`src/rtl/aes_pnm_pkg.sv`:
```
// ============================================================================
// Module      : aes_pnm_pkg
// Description : Shared defaults and FSM state encoding for the AES PNM arbiter
// Revision    : 1.0 - initial release
// ============================================================================
`default_nettype none

package aes_pnm_pkg;

    localparam int N_REQ_DEFAULT     = 4;
    localparam int TO_CYCLES_DEFAULT = 1023;

    typedef enum logic [1:0] {
        ST_IDLE  = 2'd0,
        ST_START = 2'd1,
        ST_RUN   = 2'd2,
        ST_RESP  = 2'd3
    } state_e;

endpackage

`default_nettype wire

```
`src/rtl/aes_pnm_rr_arb.sv`:
```
// ============================================================================
// Module      : aes_pnm_rr_arb
// Description : Combinational round-robin winner select, searching upward
//               from last_id_i+1 with wrap
// Revision    : 1.0 - initial release
// ============================================================================
`default_nettype none

module aes_pnm_rr_arb
    import aes_pnm_pkg::*;
#(
    parameter int N_REQ = N_REQ_DEFAULT
) (
    input  logic [N_REQ-1:0]         req_i,
    input  logic [$clog2(N_REQ)-1:0] last_id_i,
    output logic [N_REQ-1:0]         grant_o,
    output logic [$clog2(N_REQ)-1:0] idx_o,
    output logic                     any_o
);

    localparam int IW = $clog2(N_REQ);

    logic          found_w;
    logic [IW-1:0] cand_w;

    always_comb begin
        grant_o = '0;
        idx_o   = '0;
        found_w = 1'b0;
        cand_w  = '0;
        // i = N_REQ revisits last_id itself, so a lone requester still wins
        for (int i = 1; i <= N_REQ; i++) begin
            cand_w = IW'((int'(last_id_i) + i) % N_REQ);
            if (!found_w && req_i[cand_w]) begin
                found_w         = 1'b1;
                grant_o[cand_w] = 1'b1;
                idx_o           = cand_w;
            end
        end
    end

    assign any_o = |req_i;

endmodule

`default_nettype wire

```
`src/rtl/aes_pnm_job_arbiter.sv`:
```
// ============================================================================
// Module      : aes_pnm_job_arbiter
// Description : Shares one AES PNM engine among N_REQ requesters, one job at
//               a time, with round-robin grant and an engine watchdog
// Revision    : 1.0 - initial release
// ============================================================================
`default_nettype none

module aes_pnm_job_arbiter
    import aes_pnm_pkg::*;
#(
    parameter int N_REQ     = N_REQ_DEFAULT,
    parameter int TO_CYCLES = TO_CYCLES_DEFAULT
) (
    input  logic                     clk,
    input  logic                     rst_n,
    input  logic [N_REQ-1:0]         req_valid,
    input  logic [N_REQ-1:0]         req_enc_dec,
    output logic [N_REQ-1:0]         req_ready,
    output logic [N_REQ-1:0]         rsp_valid,
    output logic                     rsp_err,
    output logic                     eng_start,
    output logic                     eng_enc_dec,
    input  logic                     eng_done,
    output logic                     busy,
    output logic [$clog2(N_REQ)-1:0] cur_id
);

    localparam int            IW      = $clog2(N_REQ);
    localparam int            CW      = (TO_CYCLES > 1) ? $clog2(TO_CYCLES) : 1;
    localparam logic [CW-1:0] WD_LAST = CW'(TO_CYCLES - 1);

    state_e        state_q, state_d;
    logic [IW-1:0] cur_id_q, cur_id_d;
    logic [IW-1:0] last_id_q, last_id_d;
    logic          enc_q, enc_d;
    logic          err_q, err_d;
    logic [CW-1:0] wd_q, wd_d;

    logic [N_REQ-1:0] grant_w;
    logic [IW-1:0]    win_idx_w;
    logic             any_req_w;

    aes_pnm_rr_arb #(
        .N_REQ (N_REQ)
    ) u_rr_arb (
        .req_i     (req_valid),
        .last_id_i (last_id_q),
        .grant_o   (grant_w),
        .idx_o     (win_idx_w),
        .any_o     (any_req_w)
    );

    always_ff @(posedge clk or negedge rst_n) begin
        if (!rst_n) begin
            state_q   <= ST_IDLE;
            cur_id_q  <= '0;
            last_id_q <= IW'(N_REQ - 1);
            enc_q     <= 1'b0;
            err_q     <= 1'b0;
            wd_q      <= '0;
        end else begin
            state_q   <= state_d;
            cur_id_q  <= cur_id_d;
            last_id_q <= last_id_d;
            enc_q     <= enc_d;
            err_q     <= err_d;
            wd_q      <= wd_d;
        end
    end

    always_comb begin
        state_d   = state_q;
        cur_id_d  = cur_id_q;
        last_id_d = last_id_q;
        enc_d     = enc_q;
        err_d     = err_q;
        wd_d      = wd_q;
        req_ready = '0;
        rsp_valid = '0;
        rsp_err   = 1'b0;
        eng_start = 1'b0;

        case (state_q)
            ST_IDLE: begin
                if (any_req_w) begin
                    req_ready = grant_w;
                    cur_id_d  = win_idx_w;
                    enc_d     = req_enc_dec[win_idx_w];
                    state_d   = ST_START;
                end
            end
            ST_START: begin
                eng_start = 1'b1;
                wd_d      = '0;
                err_d     = 1'b0;
                state_d   = ST_RUN;
            end
            ST_RUN: begin
                if (wd_q != WD_LAST) begin
                    wd_d = wd_q + 1'b1;
                end
                // done takes priority over a coincident watchdog expiry
                if (eng_done) begin
                    err_d   = 1'b0;
                    state_d = ST_RESP;
                end else if (wd_q == WD_LAST) begin
                    err_d   = 1'b1;
                    state_d = ST_RESP;
                end
            end
            ST_RESP: begin
                rsp_valid[cur_id_q] = 1'b1;
                rsp_err             = err_q;
                last_id_d           = cur_id_q;
                state_d             = ST_IDLE;
            end
            default: begin
                state_d = ST_IDLE;
            end
        endcase
    end

    assign eng_enc_dec = enc_q;
    assign busy        = (state_q != ST_IDLE);
    assign cur_id      = cur_id_q;

endmodule

`default_nettype wire
```
`config.mk`:
```
export PLATFORM = asap7
export DESIGN_NAME = aes_pnm_job_arbiter
export DESIGN_NICKNAME = d
export VERILOG_FILES = /design/src/rtl/aes_pnm_pkg.sv /design/src/rtl/aes_pnm_rr_arb.sv /design/src/rtl/aes_pnm_job_arbiter.sv
export SDC_FILE = /design/constraint.sdc
export NUM_CORES = 1
export LEC_CHECK = 0
export BUFFER_PORTS_ARGS = -buffer_cell BUFx2_ASAP7_75t_R
export CORE_MARGIN = 0.5
export CORE_UTILIZATION = 52
export CORNER = TC
export CTS_BUF_LIST = BUFx2_ASAP7_75t_R BUFx4_ASAP7_75t_R BUFx8_ASAP7_75t_R
export CTS_CLUSTER_DIAMETER = 50
export DETAILED_ROUTE_END_ITERATION = 6
export GPL_ROUTABILITY_DRIVEN = 0
export GPL_TIMING_DRIVEN = 0
export PLACE_DENSITY = 0.76
export SLEW_MARGIN = 20
export SYNTH_ARGS = -nofsm -noshare
export SYNTH_HDL_FRONTEND = slang
export SYNTH_HIERARCHICAL = 1
export SYNTH_MINIMUM_KEEP_SIZE = 0
export SYNTH_SLANG_ARGS = --single-unit
```
`constraint.sdc`:
```
# times in ps, capacitances in fF
create_clock -name clk -period 298 [get_ports clk]
set_input_delay 29.8 -clock clk [delete_from_list [all_inputs] [get_ports clk]]
set_output_delay 29.8 -clock clk [all_outputs]
set_load 3 [all_outputs]
```
# --- Yosys cells after proc, flatten, opt, wreduce, memory -nomap -nowiden ---
# Cells that the tools add are included.
word_totals:
  romBits: 0
  mem_bits_rw: 0
  reg_bits: 18
  latch_bits: 0
  n_memories: 0
classes:
  n_reduce_logical: 19
  n_eq_ne: 8
  bitwise_logic: 3
  n_mul: 0
  n_shift: 0
  muxes: 45
  n_div: 0
  magnitude_cmp: 11
  add_sub_neg: 5
ops:
  columns: ["op", "count"]
  rows:
  - ["$mux 4", 7]
  - ["$pmux 10 s2", 1]
  - ["$lt 2x3->1 const B", 6]
  - ["$mux 1", 17]
  - ["$mux 2", 7]
  - ["$or 4x4->4", 3]
  - ["$add 10x1->10 const B", 1]
  - ["$bmux 1 s2", 5]
  - ["$demux 1 s2", 5]
  - ["$eq 10x10->1 const B", 1]
  - ["$ge 2x1->1 const B", 5]
  - ["$mux 10", 1]
  - ["$ne 10x10->1 const B", 1]
  - ["$logic_and 1x1->1", 8]
  - ["$pmux 2 s4", 1]
  - ["$reduce_and 2->1", 4]
  - ["$add 2x1->2 const B", 2]
  - ["$add 2x2->2 const B", 2]
  - ["$eq 2x2->1 const B", 2]
  - ["$ne 2x2->1 const B", 2]
  - ["$reduce_bool 2->1", 2]
  - ["$reduce_or 4->1", 1]
  - ["$logic_not 1->1", 3]
  - ["$ne 3x3->1 const B", 1]
  - ["other kinds (3)", 3]

# --- Longest topological paths before layout ---
# Gate-level depths: netlist (run 1).
logic_depth:
  word_depth: 15
  mapped_depth: 10
  mapped_depth_nobuf: 9

# --- By module ---
# The synthesis (run 1) kept the hierarchy.
modules_own_cells:
  columns: ["mod", "area_per_inst_um2", "n_inst", "cells_per_inst"]
  rows:
  - ["aes_pnm_job_arbiter", 16.184, 1, 125]
  - ["aes_pnm_rr_arb", 3.135, 1, 32]

# --- Worst setup path after synthesis (run 1) ---
# OpenSTA, ideal clock, no wires.
synth_timing:
  kind: "flip-flop to flip-flop"
  startpoint: "register last_id_q[1]"
  endpoint: "register enc_q (netlist: eng_enc_dec)"
  stages_incl_launch_ff: 10
  arrival_time_ps: 243.5
  setup_slack_ps: 35.7
  path_buffers: 1
  synth_period_minus_slack_ps: 262.3
  cell_sequence: "DFFASRHQNx1 > INVx1 > BUFx6f > NAND2x2 > OAI21x1 > AO32x1 > AO21x2 > OA211x2 > OAI21x1 > OA21x2"
synth_between:
  elab_chain_cells: 15
synth_lines:
  columns: ["element", "line_no", "text"]
  rows:
  - ["start, declared", "aes_pnm_job_arbiter.sv:35", "logic [IW-1:0] last_id_q, last_id_d;"]
  - ["start signal, assigned", "aes_pnm_job_arbiter.sv:58", "last_id_q <= IW'(N_REQ - 1);"]
  - ["start signal, assigned", "aes_pnm_job_arbiter.sv:65", "last_id_q <= last_id_d;"]
  - ["$add 2x1->2", "aes_pnm_rr_arb.sv:33", "cand_w = IW'((int'(last_id_i) + i) % N_REQ);"]
  - ["$bmux 1 s2", "aes_pnm_rr_arb.sv:34", "if (!found_w && req_i[cand_w]) begin"]
  - ["$mux 1 (not written as such)", "aes_pnm_rr_arb.sv:34", null]
  - ["$mux 1", "aes_pnm_rr_arb.sv:34", null]
  - ["$logic_not 1->1", "aes_pnm_rr_arb.sv:34", null]
  - ["$logic_and 1x1->1", "aes_pnm_rr_arb.sv:34", null]
  - ["$mux 1", "aes_pnm_rr_arb.sv:34", null]
  - ["$logic_not 1->1", "aes_pnm_rr_arb.sv:34", null]
  - ["$logic_and 1x1->1", "aes_pnm_rr_arb.sv:34", null]
  - ["$mux 1", "aes_pnm_rr_arb.sv:34", null]
  - ["$logic_not 1->1", "aes_pnm_rr_arb.sv:34", null]
  - ["$logic_and 1x1->1", "aes_pnm_rr_arb.sv:34", null]
  - ["$mux 2 (*)", "aes_pnm_rr_arb.sv:34", null]
  - ["named net win_idx_w[0]", "aes_pnm_job_arbiter.sv:41", "logic [IW-1:0] win_idx_w;"]
  - ["$bmux 1 s2 (*)", "aes_pnm_job_arbiter.sv:89", "enc_d = req_enc_dec[win_idx_w];"]
  - ["$mux 1 (not written as such) (*)", "aes_pnm_job_arbiter.sv:89", null]
  - ["end signal, assigned", "aes_pnm_job_arbiter.sv:66", "enc_q <= enc_d;"]
  - ["end, declared", "aes_pnm_job_arbiter.sv:36", "logic enc_q, enc_d;"]
# Mark *: on every way through the listed nets, which the timed path passes. The rest lies on a longest branch. The select of a mux whose other input is x is not followed.
# A chain may end at the register's enable or synchronous reset.

# --- Final worst setup path (run 1) ---
layout_timing:
  startpoint: "register last_id_q[1]"
  endpoint: "output req_ready[1]"
layout_between:
  elab_chain_cells: 15
layout_lines:
  columns: ["element", "line_no", "text"]
  rows:
  - ["parallel branches: the longest is 12 deep, another holds $lt 2x3->1", null, null]
  - ["$mux 4 (*)", "aes_pnm_rr_arb.sv:34", null]
  - ["named net grant_w[1]", "aes_pnm_job_arbiter.sv:40", "logic [N_REQ-1:0] grant_w;"]
  - ["$mux 4 (*)", "aes_pnm_job_arbiter.sv:86", "if (any_req_w) begin"]
  - ["$mux 4 (*)", "aes_pnm_job_arbiter.sv:84", "case (state_q)"]
  - ["end, declared", "aes_pnm_job_arbiter.sv:19", "output logic [N_REQ-1:0] req_ready,"]
# Mark *: on every way through the listed nets, which the timed path passes. The select of a mux whose other input is x is not followed.

==> impl_metrics.env, run 1 <==
export IMPL_drc=0
export IMPL_drt_iter0_markers=28
export IMPL_synth_comb_area_leader="simple AND/OR/NAND/NOR gates"
export IMPL_yosys_area_share_simple_pct=29.2
export IMPL_io_pins=25
export IMPL_start_util_pct=53.8
export IMPL_avgSynthCellArea_sq_um=0.123
export IMPL_holdWs_ps=5.97
export IMPL_fill_cells=216
export IMPL_max_stage_delay_ps=59
export IMPL_hold_class="in2async"
export IMPL_clkTransAtPathRegs_ps=28
export IMPL_fin_setup_tns_ps=0
export IMPL_first_pass_iters=2
export IMPL_synth_area_sq_um=19.3
export IMPL_setup_viol=0
export IMPL_htree_levels=1
export IMPL_reg2reg_depth=9
export IMPL_root_buffer="BUFx2"
export IMPL_hpwlAfterDp_um=266
export IMPL_cp_common_cell="AND2x2"
export IMPL_worst_slack_ps=12.0
export IMPL_dp_cells=242
export IMPL_synth_compound_area_share_pct=25.8
export IMPL_powerDensity_nw_per_um2=16200
export IMPL_grt_usage_pct=9.23
export IMPL_path_cells="INVx1 > BUFx6f > AO21x1 > AO22x1 > AND2x2 > AND2x2 > BUFx2"
export IMPL_diodes=0
export IMPL_wl_per_cell_um=1.39
export IMPL_vias_per_cell=6.29
export IMPL_clkLatencyLatePin_ps=45
export IMPL_coreArea_sq_um=35.9
export IMPL_skew_ps=4.12
export IMPL_synth_xor_area_share_pct=0
export IMPL_finalMaxSlewViolations=0
export IMPL_critical_path_buf_inv_count=3
export IMPL_hold_viol=0
export IMPL_synth_flop_cell="DFFASRHQNx1"
export IMPL_slew_headroom_pct=73.7
export IMPL_fmax_mhz=3500
export IMPL_drive_gt1_share_pct=34.7
export IMPL_async_reset_ff_share_pct=100
export IMPL_grt_overflow_total=0
export IMPL_cp_required_ps=268
export IMPL_ys_warn_count=33
export IMPL_fin_crit_ps=286
export IMPL_dieArea_sq_um=50.3
export IMPL_critPathCaptureType="output pin"
export IMPL_start_kind="register"
export IMPL_criticalPathCategory="reg2out"
export IMPL_via_count=1548
export IMPL_ys_seq_area_share_pct=35.3
export IMPL_cp_max_fo=10
export IMPL_nNetsFinal=215
export IMPL_status="finished, final reports clean"
export IMPL_die_width_um=7.10
export IMPL_rsz0062_at_grt="no"
export IMPL_drt_total_wl_um=342
export IMPL_p_leak_nw=16.7
export IMPL_utilization_pct=65.3
export IMPL_fp_dieH_um=7.10
export IMPL_synth_fa_ha_area_share_pct=0
export IMPL_rows=22
export IMPL_ant_nets=0
export IMPL_cts_tree="built"
export IMPL_worstPathArrival_ps=256
export IMPL_period_share_pct=96.0
export IMPL_port_buffers=24
export IMPL_drv_cap=0
export IMPL_peakVddDrop_uv=4010
export IMPL_dp_slack_ps=23.9
export IMPL_tightest_slew_ps=84.1
export IMPL_grt_pass1_vias=1471
export IMPL_cp_depth=7
export IMPL_crit_family="buffers and inverters"
export IMPL_grt_pass1_wl_um=592
export IMPL_syn_to_final_growth_pct=21.5
export IMPL_clockBufferDepth=2
export IMPL_ys_ff_latch=18
export IMPL_grt_max_degree=19
export IMPL_instances_no_fill=246
export IMPL_slowest_stage="DFFASRHQNx1"
export IMPL_post_cts_setup_buffers=0
export IMPL_cts_sinks=18
export IMPL_yosysUniqueCellTypes=32
export IMPL_cts_made_buffers=3
export IMPL_netlist_instances=157
-- power by group --
group | switching [W] | leakage (nW) | internal [W]
clock | 0.0000206 | 0.205 | 0.0000105
sequential | 0.0000212 | 2.84 | 0.0000845
combinational | 0.000134 | 13.7 | 0.000110
total | 0.000176 | 16.7 | 0.000205
-- synth_stat cells, types with 3 or more instances --
cell,n,share of area (%)
AO32x1,3,1.8
OR2x2,3,1.4
AND2x2,11,5.0
NOR2x1,15,6.8
OR4x1,6,3.2
BUFx2,3,1.1
OAI21x1,3,1.8
AND3x1,7,3.2
OA211x2,3,1.8
NAND2x1,7,3.2
OA21x2,11,5.8
OR3x1,4,1.8
AO21x1,12,5.4
INVx1,26,5.9
AND4x1,3,1.6
DFFASRHQNx1,18,35
-- layer usage --
metal	vias up	routed length [um]	GRT usage, %
M1	613	-	-
M7	-	0	0
M5	0	11	3.32
M3	88	173	18.3
M2	824	132	21.8
M6	0	0	0
M4	23	25	1.77
-- path summary, 6_finish.rpt --
check	from	to	slack [ps]
min	rst_n	state_q[0]	6
max reg2reg	last_id_q[1]	eng_enc_dec	20
max in group asynchronous	rst_n	last_id_q[1]	245
min in group clk	eng_done	state_q[0]	10
min reg2reg	eng_enc_dec	eng_enc_dec	73
max	last_id_q[1]	req_ready[1]	12
-- sequential cells by signal (all words and copies together) (netlist names) --
name	flops
err_q	1
cur_id	2
wd_q	10
last_id_q	2
state_q	2
eng_enc_dec	1
-- cells in the final DEF, fill, tap and decap left out, drive strengths merged, types with 2 or more instances in the layout --
cell,n
AND3,7
NOR2,15
AO22,2
OA21,11
AND4,3
AOI21,2
BUF,35
DFFASRHQN,18
OAI21,3
AO21,14
OR4,7
OR5,2
INV,26
OR3,4
TIEHI,18
AND2,11
OA211,3
NAND2,8
AO32,3
AO221,2
OR2,3
-- layout make-up --
cell class	instances	area, sq um	share of cell area [%]
multi-input combinational	105	10.6	45.3
timing repair buffer	25	1.82	7.76
inverter	26	1.15	4.91
sequential	18	6.82	29.1
buffer	7	0.758	3.23
tap	44	1.28	5.47
clock buffer	3	0.219	0.932
tie	18	0.787	3.35
-- repair_timing --
action / in CTS / in global routing
endpoints found under the setup margin: 0 / 4
gates resized for setup: 0 / 3
hold buffers: 1 / 0
hold endpoints to repair: 16 / 0
-- per-stage QoR --
step | area (sq um) | power (W)
3_5_place_dp | 23.1 | 0.000347
5_1_grt | 23.5 | 0.000397
2_1_floorplan | 20.1 | 0.000303
3_3_place_gp | 23.1 | 0.000343
4_1_cts | 23.4 | 0.000377
6_report | 23.5 | 0.000381
-- cell families after synthesis --
group | count (synthesis)
AO/OA/AOI/OAI | 44
buffers and inverters | 33
flip-flops | 18
AND/OR/NAND/NOR | 61
other | 1
-- worst reg2reg max path: stages (launching register included) --
cell         delay, ps
DFFASRHQNx1         58
INVx1               18
BUFx6f              27
NAND2x2             17
OAI21x1             11
AO32x1              30
AO21x2              33
OA211x2             37
OAI21x1             13
OA21x2              22
(Power assumes the default switching activity.)
==> inputs of run 2 (changes only) <==
--- a/config.mk
+++ b/config.mk
@@ -7,14 +7,14 @@
 export LEC_CHECK = 0
 export BUFFER_PORTS_ARGS = -buffer_cell BUFx2_ASAP7_75t_R
 export CORE_MARGIN = 0.5
-export CORE_UTILIZATION = 52
+export CORE_UTILIZATION = 26
 export CORNER = TC
 export CTS_BUF_LIST = BUFx2_ASAP7_75t_R BUFx4_ASAP7_75t_R BUFx8_ASAP7_75t_R
 export CTS_CLUSTER_DIAMETER = 50
 export DETAILED_ROUTE_END_ITERATION = 6
 export GPL_ROUTABILITY_DRIVEN = 0
 export GPL_TIMING_DRIVEN = 0
-export PLACE_DENSITY = 0.76
+export SETUP_SLACK_MARGIN = 50.0
 export SLEW_MARGIN = 20
 export SYNTH_ARGS = -nofsm -noshare
 export SYNTH_HDL_FRONTEND = slang
==> impl_metrics.env, run 2 (synthesis results as in run 1) <==
export IMPL_status="finished, final reports clean"
export IMPL_period_share_pct=93.9
export IMPL_fmax_mhz=3570
export IMPL_grt_util_m2_pct=13.5
export IMPL_hpwlAfterDp_um=266
export IMPL_sw_frac_of_total_pct=42.6
export IMPL_fp_dieH_um=9.62
export IMPL_slew_headroom_pct=73.4
export IMPL_cp_max_fo=5
export IMPL_largest_reg_flops=10
export IMPL_final_area_sq_um=26.7
export IMPL_grt_pass1_vias=1521
export IMPL_share_comb_of_total_power_pct=70.6
export IMPL_coreArea_sq_um=71.4
export IMPL_vias_per_cell=5.78
export IMPL_dieArea_sq_um=92.5
export IMPL_grt_usage_pct=5.43
export IMPL_m3_usage_pct=10.2
export IMPL_switchingPower_w=0.000194
export IMPL_seqPwrFrac_pct=22.4
export IMPL_critPathCaptureType="output pin"
export IMPL_utilization_pct=37.4
export IMPL_crit_path_start="last_id_q[1]"
export IMPL_powerDensity_nw_per_um2=17000
export IMPL_cts_tree="built"
export IMPL_setup_viol=0
export IMPL_finalPower_w=0.000455
export IMPL_drive_gt1_share_pct=43.8
export IMPL_htree_levels=1
export IMPL_start_kind="register"
export IMPL_clockBufferDepth=2
export IMPL_rrSetupSlack_ps=21
export IMPL_nNetsFinal=239
export IMPL_grt_max_degree=19
export IMPL_drt_iter0_markers=65
export IMPL_rsz0062_at_grt="yes"
export IMPL_reg2reg_depth=9
export IMPL_rows=31
export IMPL_ant_nets=0
export IMPL_final_cell_mix="BUFx3, BUFx2, INVx1"
export IMPL_start_util_pct=27.1
export IMPL_tightest_slew_ps=85.0
export IMPL_die_width_um=9.62
export IMPL_root_buffer="BUFx2"
export IMPL_cts_made_buffers=3
export IMPL_grt_use_m4_pct=0.869
export IMPL_grt_overflow_total=0
export IMPL_diodes=0
export IMPL_drc=0
export IMPL_wl_per_cell_um=1.32
export IMPL_r2r_start="last_id_q[1]"
export IMPL_criticalPathCategory="reg2out"
export IMPL_p_int_w=0.000261
export IMPL_io_pins=25
export IMPL_worstPathArrival_ps=250
export IMPL_cp_required_ps=268
export IMPL_drv_cap=0
export IMPL_cts_sinks=18
export IMPL_clkLatencyLatePin_ps=45
export IMPL_first_pass_iters=4
export IMPL_busiest_layer="M2"
export IMPL_final_common_cell="BUFx3"
export IMPL_via_count=1666
export IMPL_peakVddDrop_uv=3270
export IMPL_grt_pass1_wl_um=642
export IMPL_skew_ps=3.62
export IMPL_fin_setup_tns_ps=0
export IMPL_post_dp_cell_area_sq_um=23.6
export IMPL_clkTransAtPathRegs_ps=30
export IMPL_syn_to_final_growth_pct=38.3
export IMPL_power_share_clock_pct=7.0
export IMPL_cp_endpoint="req_ready[1]"
export IMPL_regMostFlops="wd_q"
export IMPL_finalMaxSlewViolations=0
export IMPL_fin_crit_ps=280
export IMPL_hold_viol=0
export IMPL_drt_total_wl_um=381
export IMPL_hold_class="in2async"
export IMPL_p_leak_nw=21.5
export IMPL_port_buffers=24
export IMPL_timing_rr_end="eng_enc_dec"
-- run 2: cell count changes in the layout (fill, tap and decap cells not counted), sizes merged --
| cell | change |
|---|---|
| BUF | +24 |
-- run 2: worst min-delay path by stage --
stage	start	to	slack, ps	depth (start not counted)
3_3_place_gp	rst_n	wd_q[3]	45	1
2_1_floorplan	rst_n	last_id_q[0]	3	0
3_5_place_dp	rst_n	wd_q[0]	45	1
6_report	rst_n	wd_q[3]	3	2
4_1_cts	rst_n	wd_q[0]	5	2
5_1_grt	rst_n	wd_q[3]	4	2
-- run 2: layer usage --
| metal | routed length [um] | vias to the layer above |
|---|---|---|
| M1 | - | 661 |
| M2 | 157 | 886 |
| M3 | 183 | 97 |
| M4 | 27 | 22 |
| M5 | 13 | 0 |
| M6 | 0 | 0 |
| M7 | 0 | - |
-- run 2: power groups by stage --
stage	combinational, W	sequential [W]	clock [W]
2_1_floorplan	0.000199	0.000104	0
3_3_place_gp	0.000240	0.000108	0
3_5_place_dp	0.000241	0.000108	0
4_1_cts	0.000303	0.000102	0.0000323
5_1_grt	0.000336	0.000103	0.0000347
6_report	0.000321	0.000102	0.0000319
-- run 2: critical path: stages, from the launching register on --
cell	delay, ps
DFFASRHQNx1	63
INVx2	16
BUFx6f	23
AO21x1	20
AO22x1	26
AND2x2	19
AND2x2	20
BUFx6f	18
-- run 2: final cells by class --
type	instances	area, sq um
tie cells	18	0.787
repair buffers	49	4.21
fillers	375	44.7
well taps	62	1.81
clock buffers	3	0.219
multi-input cells	105	10.7
plain buffers	7	0.948
inverters	26	1.22
flip-flops and latches	18	6.82
-- run 2: repair_timing --
item | CTS | global route
cloned | 1 | 0
gates resized for setup | 20 | 4
hold buffers | 1 | 0
hold endpoints to repair | 16 | 0
setup buffers | 16 | 7
pin swaps | 3 | 1
setup endpoints to repair | 17 | 14
-- run 2: stage by stage --
stage          std cells  hold WS [ps]  setup WS, ps
2_1_floorplan        174          3.13          40.0
3_3_place_gp         260          44.7          30.4
3_5_place_dp         260          44.9          29.1
4_1_cts              281          5.12          17.8
5_1_grt              288          3.80          9.24
6_report             288          3.17          18.1
==> inputs of run 3 (changes only) <==
--- a/config.mk
+++ b/config.mk
@@ -5,11 +5,11 @@
 export SDC_FILE = /design/constraint.sdc
 export NUM_CORES = 1
 export LEC_CHECK = 0
+export ABC_CLOCK_PERIOD_IN_PS = 298
 export BUFFER_PORTS_ARGS = -buffer_cell BUFx2_ASAP7_75t_R
 export CORE_MARGIN = 0.5
 export CORE_UTILIZATION = 26
 export CORNER = TC
-export CTS_BUF_LIST = BUFx2_ASAP7_75t_R BUFx4_ASAP7_75t_R BUFx8_ASAP7_75t_R
 export CTS_CLUSTER_DIAMETER = 50
 export DETAILED_ROUTE_END_ITERATION = 6
 export GPL_ROUTABILITY_DRIVEN = 0
@@ -21,3 +21,4 @@
 export SYNTH_HIERARCHICAL = 1
 export SYNTH_MINIMUM_KEEP_SIZE = 0
 export SYNTH_SLANG_ARGS = --single-unit
+export TNS_END_PERCENT = 50
==> impl_metrics.env, run 3 (synthesis results as in run 1) <==
export IMPL_coreArea_sq_um=71.4
export IMPL_seqCellArea_sq_um=6.82
export IMPL_dp_cells=260
export IMPL_largest_reg_flops=10
export IMPL_start_kind="register"
export IMPL_setup_viol=0
export IMPL_fmax_mhz=3570
export IMPL_final_cell_mix="BUFx2, INVx1, BUFx3"
export IMPL_hold_viol=0
export IMPL_fill_cells=386
export IMPL_critPathCaptureType="output pin"
export IMPL_start_util_pct=27.1
export IMPL_fin_setup_tns_ps=0
export IMPL_hold_class="in2async"
export IMPL_dp_slack_ps=29.4
export IMPL_port_buffers=24
export IMPL_die_width_um=9.62
export IMPL_fin_crit_ps=280
export IMPL_finalMaxSlewViolations=0
export IMPL_first_pass_iters=4
export IMPL_drt_iter0_markers=19
export IMPL_htree_levels=1
export IMPL_slowest_stage="DFFASRHQNx1"
export IMPL_switchingPower_w=0.000194
export IMPL_share_comb_of_total_power_pct=66.8
export IMPL_drv_cap=0
export IMPL_via_count=1673
export IMPL_drc=0
export IMPL_cp_max_fo=5
export IMPL_p_leak_nw=21.0
export IMPL_worstPathArrival_ps=251
export IMPL_fp_dieH_um=9.62
export IMPL_cts_sinks=18
export IMPL_powerDensity_nw_per_um2=17200
export IMPL_worst_slack_ps=17.5
export IMPL_tightest_slew_ps=82.8
export IMPL_ant_nets=0
export IMPL_grt_usage_pct=5.18
export IMPL_max_stage_delay_ps=64
export IMPL_final_common_cell="BUFx2"
export IMPL_drive_gt1_share_pct=42.8
export IMPL_hpwlAfterDp_um=270
export IMPL_power_share_clock_pct=9.8
export IMPL_vias_per_cell=5.89
export IMPL_grt_pass1_vias=1463
export IMPL_syn_to_final_growth_pct=37.1
export IMPL_grt_overflow_total=0
export IMPL_peakVddDrop_uv=3880
export IMPL_cts_tree="built"
export IMPL_diodes=0
export IMPL_p_int_w=0.000261
export IMPL_wl_per_cell_um=1.36
export IMPL_clkTransAtPathRegs_ps=33
export IMPL_slew_headroom_pct=74.1
export IMPL_dieArea_sq_um=92.5
export IMPL_sw_frac_of_total_pct=42.6
export IMPL_nNetsFinal=234
export IMPL_status="finished, final reports clean"
export IMPL_root_buffer="BUFx2"
export IMPL_clkLatencyLatePin_ps=46
export IMPL_rsz0062_at_grt="yes"
export IMPL_period_share_pct=94.1
export IMPL_skew_ps=4.12
export IMPL_drt_total_wl_um=386
export IMPL_criticalPathCategory="reg2out"
export IMPL_finalPower_w=0.000455
export IMPL_cts_made_buffers=3
export IMPL_grt_max_degree=19
export IMPL_regMostFlops="wd_q"
export IMPL_io_pins=25
export IMPL_cp_required_ps=268
export IMPL_seqPwrFrac_pct=23.5
export IMPL_rows=31
export IMPL_instances_no_fill=284
export IMPL_grt_pass1_wl_um=618
export IMPL_path_cells="INVx2 > BUFx6f > AO21x1 > AO22x1 > AND2x2 > AND2x2 > BUFx6f"
export IMPL_clockBufferDepth=2
export IMPL_multi_input_area_sq_um=10.7
-- run 3: power groups by stage --
stage	Clock [W]	Combinational (W)	Sequential [W]
6_report	0.0000444	0.000304	0.000107
5_1_grt	0.0000469	0.000317	0.000109
4_1_cts	0.0000446	0.000284	0.000107
3_5_place_dp	0	0.000241	0.000108
3_3_place_gp	0	0.000240	0.000108
2_1_floorplan	0	0.000199	0.000104
-- run 3: final timing paths --
path	to	startpoint	slack, ps	cells after the start
worst max-delay path	req_ready[1]	last_id_q[1]	18	7
worst min-delay path	wd_q[3]	rst_n	3	2
worst max register to register	eng_enc_dec	last_id_q[1]	19	9
worst min register to register	eng_enc_dec	eng_enc_dec	71	2
max in group asynchronous	last_id_q[1]	rst_n	246	2
min in group clk	state_q[0]	eng_done	7	2
-- run 3: routing by layer --
layer  part of all wire (%)  wire length, um  GRT usage (%)
M5                      3.6               14           1.76
M2                       38              145           12.3
M3                       49              190           10.2
M7                        0                0              0
M4                      9.1               35          0.823
M6                        0                0              0
-- run 3: timing repair --
action	4_1_cts	5_1_grt
hold buffers	1	0
pin swaps	1	10
cloned	1	0
resized for setup	17	4
hold endpoints to repair	16	0
setup endpoints to repair	17	21
setup buffers	7	11
-- run 3: cell type report --
cell class | count | share of cell area (%)
Multi-Input combinational cell | 105 | 40.4
Sequential cell | 18 | 25.8
Timing Repair Buffer | 44 | 14.6
Tap cell | 62 | 6.83
Inverter | 26 | 4.57
Buffer | 7 | 3.36
Tie cell | 18 | 2.97
Clock buffer | 4 | 1.49
-- run 3: through the flow --
step	hold WS, ps	area [sq um]	utilization (%)
2_1_floorplan	3.13	20.1	-
3_3_place_gp	44.0	23.6	33.1
3_5_place_dp	44.0	23.6	33.1
4_1_cts	4.16	25.3	35.5
5_1_grt	3.11	26.5	37.1
6_report	2.52	26.5	37.1
-- run 3: critical path, delay by kind of cell (launching register included) --
| family | cells | cell delay [ps] |
|---|---|---|
| compound gates | 2 | 45 |
| buf+inv | 3 | 57 |
| flops | 1 | 64 |
| simple gates | 2 | 40 |
